**config.mk**
```make
export PLATFORM = ihp-sg13g2
export DESIGN_NAME = tone_period_decoder
export DESIGN_NICKNAME = d
export VERILOG_FILES = /design/src/rtl/tone_period_decoder.sv
export SDC_FILE = /design/constraint.sdc
export NUM_CORES = 1
export LEC_CHECK = 0
export ABC_AREA = 1
export BUFFER_PORTS_ARGS = -buffer_cell sg13g2_buf_2
export CAP_MARGIN = 15
export CORE_ASPECT_RATIO = 2
export CORE_UTILIZATION = 45
export CTS_BUF_LIST = sg13g2_buf_4 sg13g2_buf_8
export DETAILED_ROUTE_END_ITERATION = 12
export GPL_ROUTABILITY_DRIVEN = 0
export PLACE_DENSITY = 0.74
export REMOVE_ABC_BUFFERS = 1
export SLEW_MARGIN = 20
export SYNTH_ARGS = -nofsm -noshare
export SYNTH_HDL_FRONTEND = slang
export SYNTH_SLANG_ARGS = --single-unit
export TNS_END_PERCENT = 50
```
**constraint.sdc**
```tcl
create_clock -name clk -period 3.1 [get_ports clk]
set_input_delay 0.465 -clock clk [delete_from_list [all_inputs] [get_ports clk]]
set_output_delay 0.465 -clock clk [all_outputs]
set_load 0.1 [all_outputs]
```
**src/rtl/tone_period_decoder.sv**
```systemverilog
// rtl/tone_period_decoder.sv - GPIO tone period measurement, note classification and lock; optional input filter under TONE_DEGLITCH_EN
module tone_period_decoder #(
  parameter int CLK_HZ     = 50000000,
  parameter int TOL_SHIFT  = 6,
  parameter int LOCK_COUNT = 4,
  parameter int TIMEOUT    = 262143,
  parameter int CNT_W      = 24
) (
  input  logic             clk,
  input  logic             reset,
  input  logic             sig_in,
  output logic [CNT_W-1:0] period,
  output logic             period_valid,
  output logic [1:0]       note,
  output logic             note_valid,
  output logic             timeout
);

  localparam int LOCK_W = $clog2(LOCK_COUNT + 1);
  localparam logic [LOCK_W-1:0] LOCK_FULL = LOCK_W'(LOCK_COUNT);
  localparam logic [CNT_W-1:0] CNT_MAX = '1;
  localparam logic [CNT_W-1:0] TIMEOUT_CNT = CNT_W'(TIMEOUT);

  // Nominal note periods in clk cycles and their acceptance windows
  localparam int PER_G = CLK_HZ / 392;
  localparam int PER_A = CLK_HZ / 440;
  localparam int PER_B = CLK_HZ / 494;
  localparam int PER_C = CLK_HZ / 523;
  localparam logic [CNT_W-1:0] LO_G = CNT_W'(PER_G - (PER_G >> TOL_SHIFT));
  localparam logic [CNT_W-1:0] HI_G = CNT_W'(PER_G + (PER_G >> TOL_SHIFT));
  localparam logic [CNT_W-1:0] LO_A = CNT_W'(PER_A - (PER_A >> TOL_SHIFT));
  localparam logic [CNT_W-1:0] HI_A = CNT_W'(PER_A + (PER_A >> TOL_SHIFT));
  localparam logic [CNT_W-1:0] LO_B = CNT_W'(PER_B - (PER_B >> TOL_SHIFT));
  localparam logic [CNT_W-1:0] HI_B = CNT_W'(PER_B + (PER_B >> TOL_SHIFT));
  localparam logic [CNT_W-1:0] LO_C = CNT_W'(PER_C - (PER_C >> TOL_SHIFT));
  localparam logic [CNT_W-1:0] HI_C = CNT_W'(PER_C + (PER_C >> TOL_SHIFT));

  typedef enum logic {
    WAIT_FIRST = 1'b0,
    MEASURE    = 1'b1
  } stateT;

  stateT             state;
  stateT             stateNext;
  logic              sync1;
  logic              sync2;
  logic              level;
  logic              levelPrev;
  logic              edgeDet;
  logic [CNT_W-1:0]  cnt;
  logic [LOCK_W-1:0] lockCnt;
  logic              matchHit;
  logic [1:0]        matchNote;
  logic [CNT_W-1:0]  periodNext;
  logic              periodValidNext;
  logic [1:0]        noteNext;
  logic [LOCK_W-1:0] lockNext;
  logic              timeoutNext;

  // Two-flop synchronizer for the asynchronous GPIO input
  always_ff @(posedge clk) begin
    if (!reset) begin
      sync1 <= 1'b0;
      sync2 <= 1'b0;
    end else begin
      sync1 <= sig_in;
      sync2 <= sync1;
    end
  end

`ifdef TONE_DEGLITCH_EN
  logic [1:0] stableHist;

  // Filtered level moves only after three agreeing synchronized samples
  always_ff @(posedge clk) begin
    if (!reset) begin
      stableHist <= 2'b00;
      level      <= 1'b0;
    end else begin
      stableHist <= {stableHist[0], sync2};
      if (sync2 && (&stableHist)) begin
        level <= 1'b1;
      end else if (!sync2 && !(|stableHist)) begin
        level <= 1'b0;
      end
    end
  end
`else
  assign level = sync2;
`endif

  // Registered rising-edge detect on the (optionally filtered) level
  always_ff @(posedge clk) begin
    if (!reset) begin
      levelPrev <= 1'b0;
      edgeDet   <= 1'b0;
    end else begin
      levelPrev <= level;
      edgeDet   <= level & ~levelPrev;
    end
  end

  // Period counter: restarts at 1 on each edge, saturates instead of wrapping
  always_ff @(posedge clk) begin
    if (!reset) begin
      cnt <= '0;
    end else if (edgeDet) begin
      cnt <= CNT_W'(1);
    end else if (cnt != CNT_MAX) begin
      cnt <= cnt + 1'b1;
    end
  end

  // Classify the counter value, which equals the measured period on an edge cycle
  always_comb begin
    matchHit  = 1'b1;
    matchNote = 2'd0;
    if (cnt >= LO_G && cnt <= HI_G) begin
      matchNote = 2'd0;
    end else if (cnt >= LO_A && cnt <= HI_A) begin
      matchNote = 2'd1;
    end else if (cnt >= LO_B && cnt <= HI_B) begin
      matchNote = 2'd2;
    end else if (cnt >= LO_C && cnt <= HI_C) begin
      matchNote = 2'd3;
    end else begin
      matchHit = 1'b0;
    end
  end

  // State register
  always_ff @(posedge clk) begin
    if (!reset) begin
      state <= WAIT_FIRST;
    end else begin
      state <= stateNext;
    end
  end

  // Next state: the first edge arms measurement, a silent input drops back
  always_comb begin
    stateNext = state;
    case (state)
      WAIT_FIRST: if (edgeDet) stateNext = MEASURE;
      MEASURE:    if (!edgeDet && cnt >= TIMEOUT_CNT) stateNext = WAIT_FIRST;
      default:    stateNext = WAIT_FIRST;
    endcase
  end

  // Output decisions; an edge takes priority over a simultaneous timeout
  always_comb begin
    periodNext      = period;
    periodValidNext = 1'b0;
    noteNext        = note;
    lockNext        = lockCnt;
    timeoutNext     = timeout;
    case (state)
      WAIT_FIRST: begin
        if (edgeDet) timeoutNext = 1'b0;
      end
      MEASURE: begin
        if (edgeDet) begin
          periodNext      = cnt;
          periodValidNext = 1'b1;
          if (!matchHit) begin
            lockNext = '0;
          end else if (matchNote == note) begin
            if (lockCnt != LOCK_FULL) lockNext = lockCnt + 1'b1;
          end else begin
            noteNext = matchNote;
            lockNext = LOCK_W'(1);
          end
        end else if (cnt >= TIMEOUT_CNT) begin
          timeoutNext = 1'b1;
          lockNext    = '0;
        end
      end
      default: begin
        lockNext = '0;
      end
    endcase
  end

  // Output and lock registers
  always_ff @(posedge clk) begin
    if (!reset) begin
      period       <= '0;
      period_valid <= 1'b0;
      note         <= 2'd0;
      lockCnt      <= '0;
      timeout      <= 1'b0;
    end else begin
      period       <= periodNext;
      period_valid <= periodValidNext;
      note         <= noteNext;
      lockCnt      <= lockNext;
      timeout      <= timeoutNext;
    end
  end

  assign note_valid = (lockCnt == LOCK_FULL);

endmodule
```
**ihp-sg13g2_excerpts/config.mk**
```make
# Excerpt of ihp-sg13g2/config.mk
# The design's config.mk overrides what is set with ?=.
export DONT_USE_CELLS += \
sg13g2_lgcp_1 \
sg13g2_sighold \
sg13g2_slgcp_1 \
sg13g2_dfrbp_2
export IO_PLACER_V ?= Metal2
export IO_PLACER_H ?= Metal3
export CORE_MARGIN ?= 17.5
export PLACE_DENSITY ?= 0.65
export MIN_ROUTING_LAYER    ?= Metal2
export MAX_ROUTING_LAYER    ?= Metal5
```
**ihp-sg13g2_excerpts/tech.lef**
```lef
# Excerpt of ihp-sg13g2/lef/sg13g2_tech.lef
LAYER Metal1
  TYPE ROUTING ;
  DIRECTION HORIZONTAL ;
  PITCH 0.42 ;
  WIDTH 0.16 ;
END Metal1
LAYER Metal2
  TYPE ROUTING ;
  DIRECTION VERTICAL ;
  PITCH 0.48 ;
  WIDTH 0.20 ;
END Metal2
LAYER Metal3
  TYPE ROUTING ;
  DIRECTION HORIZONTAL ;
  PITCH 0.42 ;
  WIDTH 0.20 ;
END Metal3
LAYER Metal4
  TYPE ROUTING ;
  DIRECTION VERTICAL ;
  PITCH 0.48 ;
  WIDTH 0.20 ;
END Metal4
LAYER Metal5
  TYPE ROUTING ;
  DIRECTION HORIZONTAL ;
  PITCH 0.42 ;
  WIDTH 0.20 ;
END Metal5
# Excerpt of ihp-sg13g2/lef/sg13g2_stdcell.lef
SITE CoreSite
  CLASS CORE ;
  SIZE 0.48 BY 3.78 ;
END CoreSite
```
**ihp-sg13g2_excerpts/setRC.tcl**
```tcl
# Excerpt of ihp-sg13g2/setRC.tcl
# Resistance in kohm and capacitance in pF, per um of wire. Final timing uses extracted values instead.
set_layer_rc -layer Metal2 -resistance 2.53519E-03 -capacitance 1.69121E-04
set_layer_rc -layer Metal3 -resistance 1.54329E-03 -capacitance 1.82832E-04
set_layer_rc -layer Metal4 -resistance 6.31424E-04 -capacitance 1.66454E-04
set_layer_rc -layer Metal5 -resistance 6.84051E-04 -capacitance 8.57431E-05
set_wire_rc -signal -resistance 2.07259E-03 -capacitance 1.73072E-04
set_wire_rc -clock -resistance 2.48603E-03 -capacitance 1.44812E-04
```
**ihp-sg13g2_excerpts/cells.lib**
```liberty
/* An excerpt, not the whole library; the values are those that the flow read. It holds, for a
   selection of cell families, the type with the most total area after synthesis (run 1). It also
   covers part of the worst setup path after layout (run 1). Delay tables are given for some arcs of
   that path. Other cells, attributes and tables are omitted. */
/* ihp-sg13g2/lib/sg13g2_stdcell_typ_1p20V_25C.lib */
library (sg13g2_stdcell_typ_1p20V_25C) {
  delay_model : table_lookup;
  capacitive_load_unit (1,pf);
  leakage_power_unit : "1pW";
  time_unit : "1ns";
  voltage_unit : "1V";
  input_threshold_pct_fall : 50;
  input_threshold_pct_rise : 50;
  nom_temperature : 25;
  nom_voltage : 1.2;
  output_threshold_pct_fall : 50;
  output_threshold_pct_rise : 50;
  slew_lower_threshold_pct_fall : 20;
  slew_lower_threshold_pct_rise : 20;
  slew_upper_threshold_pct_fall : 80;
  slew_upper_threshold_pct_rise : 80;
  operating_conditions (sg13g2_stdcell_typ_1p20V_25C) {
    process : 1;
    temperature : 25;
    voltage : 1.2;
  }
  lu_table_template (TIMING_DELAY_7x7ds1) {
    variable_1 : input_net_transition;
    variable_2 : total_output_net_capacitance;
  }
  cell (sg13g2_a21oi_1) {
    area : 9.072;
    cell_leakage_power : 114.477;
    pin (Y) {
      direction : "output";
      function : "!((A1*A2)+B1)";
      max_capacitance : 0.3;
    }
    pin (A1) {
      direction : "input";
      capacitance : 0.00301392;
    }
    pin (A2) {
      direction : "input";
      capacitance : 0.00304949;
    }
    pin (B1) {
      direction : "input";
      capacitance : 0.00287829;
    }
  }
  cell (sg13g2_dfrbpq_1) {
    area : 48.9888;
    cell_leakage_power : 510.516;
    pin (Q) {
      direction : "output";
      function : "IQ";
      max_capacitance : 0.3;
    }
    pin (CLK) {
      direction : "input";
      capacitance : 0.00276968;
    }
    pin (D) {
      direction : "input";
      capacitance : 0.00141962;
    }
    pin (RESET_B) {
      direction : "input";
      capacitance : 0.00508666;
    }
    ff (IQ,IQN) {
      clear : "RESET_B'";
      clocked_on : "CLK";
      next_state : "D";
    }
  }
  cell (sg13g2_nand2_1) {
    area : 7.2576;
    cell_leakage_power : 81.2456;
    pin (Y) {
      direction : "output";
      function : "!(A*B)";
      max_capacitance : 0.3;
    }
    pin (A) {
      direction : "input";
      capacitance : 0.00288593;
    }
    pin (B) {
      direction : "input";
      capacitance : 0.00297812;
    }
  }
  cell (sg13g2_nand2_2) {
    area : 10.8864;
    pin (Y) {
      direction : "output";
      function : "!(A*B)";
      max_capacitance : 0.6;
      timing () {
        related_pin : "B";
        timing_sense : negative_unate;
        timing_type : combinational;
        cell_fall (TIMING_DELAY_7x7ds1) {
          index_1 ("0.0186, 0.0966, 0.174, 0.3294, 0.6408, 1.263, 2.5074");
          index_2 ("0.001, 0.0468, 0.078, 0.1296, 0.216, 0.36, 0.6");
          values ( \
            "0.0335398, 0.133185, 0.199677, 0.309473, 0.493418, 0.799786, 1.31017", \
            "0.0573555, 0.170153, 0.237361, 0.347459, 0.53152, 0.838136, 1.34871", \
            "0.0707263, 0.201703, 0.271956, 0.383336, 0.567648, 0.874229, 1.38559", \
            "0.0874377, 0.253501, 0.332187, 0.450887, 0.638709, 0.946017, 1.45676", \
            "0.109149, 0.33448, 0.431088, 0.567201, 0.771483, 1.08904, 1.60204", \
            "0.141235, 0.454795, 0.580609, 0.752435, 0.993675, 1.34648, 1.8855", \
            "0.190172, 0.620193, 0.797667, 1.02807, 1.33693, 1.76615, 2.37824" \
          );
        }
      }
    }
    pin (A) {
      direction : "input";
      capacitance : 0.00559162;
    }
    pin (B) {
      direction : "input";
      capacitance : 0.00571313;
    }
  }
  cell (sg13g2_nor2_2) {
    area : 10.8864;
    pin (Y) {
      direction : "output";
      function : "!(A+B)";
      max_capacitance : 0.3;
      timing () {
        related_pin : "B";
        timing_sense : negative_unate;
        timing_type : combinational;
        cell_rise (TIMING_DELAY_7x7ds1) {
          index_1 ("0.0186, 0.0966, 0.174, 0.3294, 0.6408, 1.263, 2.5074");
          index_2 ("0.001, 0.0234, 0.039, 0.0648, 0.108, 0.18, 0.3");
          values ( \
            "0.0310609, 0.0993172, 0.144975, 0.219761, 0.344584, 0.552478, 0.899323", \
            "0.0515849, 0.133242, 0.179925, 0.255235, 0.380412, 0.588677, 0.935714", \
            "0.062146, 0.161613, 0.212425, 0.289809, 0.415365, 0.623506, 0.970105", \
            "0.0767924, 0.204997, 0.266687, 0.354271, 0.486423, 0.696637, 1.04305", \
            "0.0960221, 0.26652, 0.346924, 0.456857, 0.612191, 0.839146, 1.19266", \
            "0.121341, 0.34647, 0.454533, 0.599503, 0.797765, 1.07213, 1.46405", \
            "0.153764, 0.45101, 0.594452, 0.790402, 1.05603, 1.41106, 1.90204" \
          );
        }
      }
    }
    pin (A) {
      direction : "input";
      capacitance : 0.00580332;
    }
    pin (B) {
      direction : "input";
      capacitance : 0.00560432;
    }
  }
  cell (sg13g2_o21ai_1) {
    area : 9.072;
    cell_leakage_power : 126.64;
    pin (Y) {
      direction : "output";
      function : "!((A1+A2)*B1)";
      max_capacitance : 0.3;
      timing () {
        related_pin : "A2";
        timing_sense : negative_unate;
        timing_type : combinational;
        cell_fall (TIMING_DELAY_7x7ds1) {
          index_1 ("0.0186, 0.0966, 0.174, 0.3294, 0.6408, 1.263, 2.5074");
          index_2 ("0.001, 0.0234, 0.039, 0.0648, 0.108, 0.18, 0.3");
          values ( \
            "0.0393224, 0.133673, 0.19786, 0.304057, 0.481726, 0.777599, 1.27088", \
            "0.0625656, 0.168741, 0.233757, 0.340186, 0.518086, 0.81456, 1.30742", \
            "0.0752713, 0.197652, 0.26575, 0.373535, 0.551716, 0.848064, 1.34173", \
            "0.0903018, 0.244209, 0.320506, 0.435625, 0.617644, 0.914489, 1.40805", \
            "0.105905, 0.314431, 0.408094, 0.540585, 0.739224, 1.04678, 1.54334", \
            "0.119384, 0.412472, 0.536391, 0.703169, 0.938571, 1.28172, 1.80436", \
            "0.127418, 0.532428, 0.707497, 0.935265, 1.23622, 1.65535, 2.25106" \
          );
        }
      }
    }
    pin (A1) {
      direction : "input";
      capacitance : 0.00337155;
    }
    pin (A2) {
      direction : "input";
      capacitance : 0.0033406;
    }
    pin (B1) {
      direction : "input";
      capacitance : 0.00320963;
    }
  }
}
```
# Word level (Yosys, flattened, before mapping)
# Cells that the tools add are included.
# op_classes
n_lt_le_gt_ge	9
n_reduce_logical	14
n_mux	22
bitwise	5
addsub	2
n_eq_ne	8
# op_table
operator	count
$ge 24x17->1 const B	4
$le 24x17->1 const B	4
$add 24x1->24 const B	1
$ge 24x18->1 const B	1
$ne 24x24->1 const B	1
$mux 3	5
$mux 1	11
$mux 2	4
$reduce_and 3->1	2
$logic_and 1x1->1	5
$ne 2x2->1 const B	2
$ne 4x3->1 const B	1
$not 1->1	4
$pmux 1 s2	2
$reduce_and 2->1	2
$reduce_and 4->1	1
$reduce_bool 2->1	2
$add 3x1->3 const B	1
$eq 3x3->1 const B	1
$ne 3x3->1 const B	1
$eq 2x2->1	1
$ne 2x1->1 const B	1
$reduce_or 2->1	1
$and 1x1->1	1
$logic_not 1->1	1
# totals
ff_bits	60
output_inout_bits	29
input_bits	3
wordCells	72

# Longest topological paths before layout
# Gate-level depths: netlist (run 1).
# logic_depth
word_depth	10
mapped_depth	18
mapped_depth_nobuf	18

# Worst setup path before layout (run 1)
# No wires, ideal clock.
# synth_path
kind	reg-to-reg
startpoint	register lockCnt[0]
endpoint	register lockCnt[1]
t_required_ns	2.982
t_arrival_ns	1.766
setup_time_ns	0.118
slack_ns	1.216
path_buffers	0
synth_period_minus_slack_ns	1.884
stages_incl_launch_ff	7
cell_sequence	dfrbpq_1 nor3_1 nand3_1 nand2_2 nand2_1 nand2_1 nor2b_1
# synth_via
elab_chain_len	5
word_cells_on_any_way	8
cone_classes	add/sub: 1; eq/ne: 2; mux: 4; reduce/logical: 1
# synth_rtl
element	line_no	source
from (decl)	51	logic [LOCK_W-1:0] lockCnt;
from (signal assigned)	196	lockCnt <= lockNext;
$add 3x1->3	168	if (lockCnt != LOCK_FULL) lockNext = lockCnt + 1'b1;
$mux 3	168	
$mux 3	167	end else if (matchNote == note) begin
$mux 3	165	if (!matchHit) begin
$mux 3	162	if (edgeDet) begin
# Several ways; a longest one is shown, not always the timed one. The select of a mux whose other input is x is not followed.
# A chain may end at the register's enable or synchronous reset.

# Final worst setup path (run 1)
# layout_path
startpoint	register cnt[4]
endpoint	register cnt[13]
# layout_via
elab_chain_len	1
word_cells_on_any_way	2
cone_classes	add/sub: 1; eq/ne: 1
# layout_rtl
element	line_no	source
from (decl)	50	logic [CNT_W-1:0] cnt;
from (signal assigned)	110	cnt <= cnt + 1'b1;
$add 24x1->24 or $ne 24x24->1 (tied branches)	110, 109	
# Several ways; a longest one is shown, not always the timed one.

# The excerpt's cells in the synthesized netlist (run 1)
# synth_cell_usage
cell_type	count	total_area_um2
dfrbpq_1	60	2939.3
a21oi_1	48	435.5
o21ai_1	41	372.0
nand2_1	43	312.1
nand2_2	16	174.2
nor2_2	11	119.8
types not in the excerpt (22)	185	1582.2
all cells	404	5934.9

# Slew, load and delay along the final worst setup path (run 1)
# Loads are pin plus wire capacitance. Wire resistance can move a delay away from a plain table lookup.
# layout_launch
kind	reg-to-reg
launch_clock_arrival_ns	0.2218
# layout_path_arcs
cell_type	pins	edge_in_out	wire_delay_in_ns	input_slew_ns	load_cap_pF	cell_delay_ns	out_arrival_ns
dfrbpq_1	CLK->Q	rise->rise	0.0000	0.0267	0.0274	0.2364	0.4582
nand2_2	A->Y	rise->fall	0.0001	0.1167	0.0214	0.1084	0.5667
nor2_2	A->Y	fall->rise	0.0003	0.0878	0.0107	0.0919	0.6589
nand2_2	B->Y	rise->fall	0.0001	0.0685	0.0126	0.0760	0.7350
nor2_2	B->Y	fall->rise	0.0002	0.0535	0.0233	0.1139	0.8491
inv_2	A->Y	rise->fall	0.0003	0.1136	0.0127	0.0587	0.9081
nor3_2	C->Y	fall->rise	0.0001	0.0402	0.0078	0.0840	0.9922
nand3_1	A->Y	rise->fall	0.0000	0.0886	0.0188	0.1828	1.1751
nor3_2	C->Y	fall->rise	0.0002	0.1803	0.0104	0.1322	1.3074
nand3_1	A->Y	rise->fall	0.0001	0.1192	0.0478	0.3731	1.6807
nand4_1	A->Y	fall->rise	0.0007	0.4047	0.0171	0.1969	1.8783
o21ai_1	A2->Y	rise->fall	0.0002	0.1621	0.0041	0.0899	1.9684
a21oi_1	B1->Y	fall->rise	0.0000	0.0591	0.0021	0.0649	2.0334
# layout_capture
t_arrival_ns	2.0334
t_required_ns	3.1942
slack_ns	1.1608

==> results of run 1 <==
final timing paths:
kind                                start      end  slack [ps]  cells past startpoint
worst max-delay path               cnt[4]  cnt[13]        1160                     12
worst min-delay path            levelPrev  edgeDet         230                      1
worst max register to register     cnt[4]  cnt[13]        1160                     12
worst min register to register  levelPrev  edgeDet         230                      1
state kept, by name, summed over array words and instances, names as in the netlist:
register,count
levelPrev,1
edgeDet,1
sync1,1
state,1
timeout,1
level,1
period_valid,1
period,24
lockCnt,3
note,2
cnt,24
layout make-up:
class,instances,area [um2]
Clock buffer,17,401.0
Clock inverter,4,21.77
Fill cell,772,5737
Inverter,44,250.4
Multi-Input combinational cell,287,2642
Sequential cell,60,2939
Tie cell,60,435.5
Timing Repair Buffer,44,375.6
Yosys cell counts:
master	instances	area [um2]
sg13g2_a21o_1	1	12.70
sg13g2_a21oi_1	48	435.5
sg13g2_a21oi_2	3	43.55
sg13g2_and3_1	2	25.40
sg13g2_buf_1	10	72.58
sg13g2_buf_2	1	9.072
sg13g2_buf_4	1	14.52
sg13g2_dfrbpq_1	60	2939
sg13g2_inv_1	40	217.7
sg13g2_inv_2	3	21.77
sg13g2_inv_4	1	10.89
sg13g2_nand2_1	43	312.1
sg13g2_nand2_2	16	174.2
sg13g2_nand2b_1	6	54.43
sg13g2_nand2b_2	1	14.52
sg13g2_nand3_1	29	263.1
sg13g2_nand3b_1	1	12.70
sg13g2_nand4_1	8	87.09
sg13g2_nor2_1	33	239.5
sg13g2_nor2_2	11	119.8
sg13g2_nor2b_1	10	90.72
sg13g2_nor3_1	19	172.4
sg13g2_nor3_2	3	48.99
sg13g2_nor4_1	3	32.66
sg13g2_o21ai_1	41	372.0
sg13g2_tiehi	1	7.258
sg13g2_xnor2_1	8	116.1
sg13g2_xor2_1	1	14.52
per-stage QoR:
stage | total power [mW] | worst slack (ps) | std cells | cell area [um2] | util
2_1_floorplan | 1.090 | 1220 | 451 | 6267 | -
3_3_place_gp | 1.103 | 1269 | 495 | 6643 | 0.5188
3_5_place_dp | 1.103 | 1202 | 495 | 6643 | 0.5188
4_1_cts | 1.731 | 1175 | 516 | 7065 | 0.5519
5_1_grt | 1.771 | 963.0 | 516 | 7065 | 0.5519
6_report | 1.715 | 1161 | 516 | 7065 | 0.5519
worst register-to-register path, stage delays in order, from the launching register on:
cell	delay, ps
sg13g2_dfrbpq_1	240
sg13g2_nand2_2	110
sg13g2_nor2_2	90
sg13g2_nand2_2	80
sg13g2_nor2_2	110
sg13g2_inv_2	60
sg13g2_nor3_2	80
sg13g2_nand3_1	180
sg13g2_nor3_2	130
sg13g2_nand3_1	370
sg13g2_nand4_1	200
sg13g2_o21ai_1	90
sg13g2_a21oi_1	60
logic make-up after synthesis:
logic type             Yosys count  share of synthesized area
AND/OR/NAND/NOR                185                     0.2776
flip-flops                      60                     0.4953
buffers and inverters           56                    0.05839
other                            1                   0.001223
AO/OA/AOI/OAI                   93                     0.1455
XOR/XNOR                         9                    0.02201
layout by cell type (no fill, tap or decap), drive strengths merged, types with 2 or more instances in the layout:
master  count
nor2       44
o21ai      41
nand4       8
tiehi      60
nor3       22
dfrbpq     60
nand2b      7
and3        2
nor4        3
buf        61
nand3      29
nand2      59
a21oi      51
xnor2       8
inv        48
nor2b      10
power by group through the flow:
stage               Clock (mW)  Combinational (mW)  Sequential (mW)
floorplan                    0              0.0186             1.07
global placement             0              0.0348             1.07
detailed placement           0              0.0353             1.07
CTS                      0.636              0.0354             1.06
global route             0.671              0.0412             1.06
finish                   0.620              0.0361             1.06
metal layers:
metal,track usage,vias to the layer above,share of wire
Metal5,0,-,0.00036
Metal4,0.006227,2,0.076
Metal3,0.08409,101,0.33
Metal2,0.2117,1294,0.59
Metal1,-,1563,-
==> impl_summary.md, run 1 <==
Outcome
The flow ran to the end, but the final reports show violations. The checks that failed: fanout limit.

Power and ir drop
Of the total power, the clock network draws 0.361. The cell-internal power is 1.464 mW. The total leakage power is 380.2 nW. For this design the total switching power over the nets is 250.5 uW. The share of total power in combinational logic is 0.021. The share of total power dissipated in sequential elements is 0.618. The peak supply drop is 0.003164 V. Power spread over the standard cell area amounts to 242.7 mW/mm2. The switching part of the total power is 0.1460.

Synth
The mean cell area of the mapped netlist is 14.69 um2. The number of register bits inferred by synthesis is 60. The cell count after synthesis came out at 404. The share of the Yosys chip area taken by registers is 0.4953. The distinct cell type count after synthesis is 28.

The number of warnings issued by yosys is 1. In this run the cell area of the synthesized design comes to 0.005935 mm2.

Placed design
The count of input and output buffers is 31. The HPWL after detailed placement is 8876 um.

Setup path
The endpoint type of the worst setup path is a register. STA puts the critical path data required time at 3190 ps. The critical path class is reg2reg. The number of buffers and inverters on the critical path is 1. The slowest stage of the critical path belongs to the cell sg13g2_nand3_1. The delay of the slowest cell on the worst path is 370 ps.

The type of element launching the critical path is a register. The signal on the critical path passes through nand2_2 -> nor2_2 -> nand2_2 -> nor2_2 -> inv_2 -> nor3_2 -> nand3_1 -> nor3_2 -> nand3_1 -> nand4_1 -> o21ai_1 -> a21oi_1. The arrival time reported for the critical path endpoint is 2030 ps. The cell family with the largest share of critical-path delay is simple AND/OR/NAND/NOR gates. Of all nets on the critical path, the largest fanout is 8.

Timing
The number of hold violations in the final report came to 0. The clock tree skew after final layout is 6.050 ps. The final period demand of the worst path is 1939 ps. The worst pin sits at a relative slew slack of 0.8386.

The max-fanout violation count is 1. The setup-violating endpoint count in the final report is 0. Of the available clock period, the critical path in the final layout requires 0.6255. In the final timing run, aggregate negative setup slack is 0 ps.

The maximum frequency from static timing analysis is 515.7 MHz. The number of slew-limit violations in the final report came to 0. The tightest hold margin is 227.0 ps.

Setup repair after global routing left no endpoint under its margin. At the pin with the least slew margin, the transition time is 404.7 ps.

Global routing
The initial antenna violation count is 0. The number of global-route vias before repair is 2889. Entering global routing, the biggest net connects 17 pins. The overall routing resource usage is 0.07086. The first global-routing pass estimated 17880 um of wire.

After global routing the overflow that remains totals 0.

Clocking
The H-tree depth reported by CTS is 4. After clock tree synthesis, the clock-pin slew on the worst setup and hold paths is 30 ps. The later pin in the worst-skew pair is clocked with a latency of 230 ps.

TritonCTS built the clock tree. TritonCTS created 17 clock buffers. The number of buffers on the longest clock path is 2. The hold buffer count at CTS is 0.

The number of setup buffers added after CTS is 0. The CTS sink count is 60. The clock tree root buffer cell is sg13g2_buf_8. The number of gates resized after CTS was 0.

Routing
Dividing the detail-routed wire length by the instance count gives 21.33 um. The residual antenna-violating net count after detailed routing is 0. Summed over all nets, wire length on Metal3 after detailed routing comes to 3677 um. The Metal2 wire length is 6487 um. The via total after detailed routing is 2960. The post-detailed-route DRC marker count is 0. The detail-routed via count per cell is 5.736.

The routed design uses 836 um of Metal4 wire. The first routing iteration left 157 violations. The first-pass iteration count of the detailed router is 4. The routed design has 11010 um of wire.

Die
The die extent in x is 116.2 um. The tap cell count is 0. The I/O pin total is 32. The die outline height is 197.4 um. The core box area is 0.01280 mm2. The area of the die is 0.02294 mm2. The site row count is 42. For this configuration, the core starts out at a cell density of 0.4636.

Layout
From synthesis to final layout, the design area changed by 19.05%. In the final layout, the share of cells above drive strength 1 is 0.1667. The repair_antennas step left the layout with diodes totalling 0. The post-layout net count is 517.

Worst hold path
The min-delay analysis places its worst path in the category reg2reg.

Run
The max-cap check violation count is 0.
Power figures use the tool's default switching activity.
==> run 2, diff against run 1 <==
Settings changed: PLACE_DENSITY 0.74 to 0.76.
Clock period 3.1 ns to 1.6 ns, I/O delays scaled along.
==> impl_summary.md, run 2 (synthesis results as in run 1) <==
Timing
Final hold analysis gives a worst-case slack of 165.2 ps. The max-fanout violation count is 1. The clock tree skew after final layout is 3.588 ps.

The setup-violating endpoint count in the final report is 0. The maximum frequency from static timing analysis is 629.5 MHz. Setup repair after global routing could not meet its margin everywhere. The headroom to the max-slew limit is 0.9073.

Adding up every negative setup slack in the final design gives 0 ps. The share of the clock period used by the worst path is 0.9929. The final period demand of the worst path is 1589 ps.

The number of hold violations in the final report is 0. The slew at the pin with the worst max-slew slack is 232.5 ps. The number of slew-limit violations in the final report is 0.

Placed design
The count of input and output buffers is 31. The HPWL after detailed placement is 8993 um.

Run
The max-cap check violation count is 0.

Setup path
The worst endpoint required time is 1680 ps. STA classifies the critical path endpoint as a register. By startpoint and endpoint, the worst setup path is classified as reg2reg. Data on the critical path arrives at its endpoint at 1670 ps. The top fanout value on the critical path is 8. The register-to-register setup slack is 10 ps. The worst setup path is launched from a register.

Clocking
CTS placed an instance of sg13g2_buf_8 at the clock tree root. The clock passes through at most 2 buffers. The CTS sink count is 60. In this run the number of H-tree levels came out at 4. The later-pin clock latency in the skew report is 220 ps. TritonCTS created 17 clock buffers. The clock edge transition at the registers on the reported setup and hold paths is 30 ps. TritonCTS built the clock tree.

Worst hold path
The tightest min-delay check is of the in2reg type.

Global routing
For this run the aggregate overflow at the end of global routing stands at 0. Across every metal layer, demand over resource in global routing totals 0.07193. The maximum number of pins on one net before global-route repair is 17. The number of global-route vias before repair is 2968. The first-pass GRT wire length is 18210 um. The initial antenna violation count was 0.

Die
The core box area is 0.01280 mm2. The tap cell count is 0. The die is 116.2 um wide. The die outline height is 197.4 um. The floorplan step defined a die boundary enclosing 0.02294 mm2. The site row count is 42.

The initial standard-cell utilization of the core is 0.4636. For this design the top-level I/O count stands at 32.

Routing
The via total after detailed routing is 3198. Using the TritonRoute via totals, the vias-per-cell ratio works out to 5.581. Before antenna repair, the detailed router went through 5 iterations.

The post-detailed-route DRC marker count is 0. For this block, the routed nets add up to 11580 um of wire. The count of routing violations after the opening detailed-route iteration is 230.

The average routed wire per standard cell is 20.21 um. The residual antenna-violating net count after detailed routing is 0.

Layout
From synthesis to final layout, the design area changed by 29.75%. Leaving out fill and tap cells, the most frequent cells in the layout are sg13g2_tiehi (60), sg13g2_buf_1 (57), sg13g2_dfrbpq_1 (52). The antenna cell count is 0.

The largest registers in the layout are cnt x24, period x24, lockCnt x3. The leading cell type in the layout, fill and taps excluded is sg13g2_tiehi. The post-layout net count is 574. The share of layout cells above drive strength 1 is 0.2408.

Power and ir drop
For this design the ratio of total power to cell area is 431.3 mW/mm2. VDD sags by at most 0.003961 V. The analysis attributes to cell leakage a power of 352.5 nW.

Outcome
The final reports fail on fanout limit. The run finished, with violations left.
==> run 2: cell count changes in the layout (fill, tap and decap cells not counted), sizes merged <==
cell and delta:
buf +57
==> run 2: stage by stage <==
stage / worst slack [ps] / instances / power [mW] / util / area, um2
finish: 11.36 / 573 / 3.321 / 0.6015 / 7700
global route: -130.7 / 573 / 3.418 / 0.6015 / 7700
CTS: 24.04 / 557 / 3.341 / 0.5772 / 7390
detailed placement: -9.182 / 532 / 2.140 / 0.5420 / 6938
global placement: 36.34 / 532 / 2.139 / 0.5420 / 6938
floorplan: -279.6 / 451 / 2.112 / - / 6267
==> run 2: layout make-up <==
type | count | area (um2)
fillers | 721 | 5102
flip-flops and latches | 60 | 2954
multi-input cells | 287 | 2762
repair buffers | 101 | 856.4
tie cells | 60 | 435.5
clock buffers | 17 | 401.0
inverters | 44 | 270.3
clock inverters | 4 | 21.77
==> run 2: routing by layer <==
metal   wire length, um  share of wire  global-route usage  vias to the layer above
Metal5               47         0.0041                   0                        -
Metal4             1019          0.088                   0                        4
Metal3             3789           0.33             0.08793                      140
Metal2             6726           0.58              0.2177                     1375
Metal1                -              -                   -                     1679
==> run 2: report_power, final <==
group	switching [mW]	internal [mW]
Combinational	0.0603	0.0179
Sequential	0.00481	2.05
Clock	0.413	0.777
Total	0.478	2.84
==> run 2: critical path, stage by stage (launching register included) <==
cell and delay, ps:
sg13g2_dfrbpq_2 190, sg13g2_nand2_2 60, sg13g2_buf_1 80, sg13g2_nor2_2 50
sg13g2_nand2_2 70, sg13g2_nor2_2 90, sg13g2_inv_2 50, sg13g2_nor3_2 90
sg13g2_nand3_1 150, sg13g2_nor3_2 130, sg13g2_nand3_1 130, sg13g2_buf_8 120
sg13g2_nand2_2 60, sg13g2_nand2_1 70, sg13g2_a21oi_1 110
==> run 2: timing repair <==
item,4_1_cts,5_1_grt
hold buffers,0,0
setup buffers,4,16
cloned,0,0
pin swaps,1,26
setup endpoints to repair,6,26
resized for setup,0,52
==> run 2: worst paths after layout <==
kind,from,endpoint,cells after the start
worst max-delay path,cnt[2],cnt[5],14
worst min-delay path,sig_in,sync1,3
worst max register to register,cnt[2],cnt[5],14
worst min register to register,levelPrev,edgeDet,1
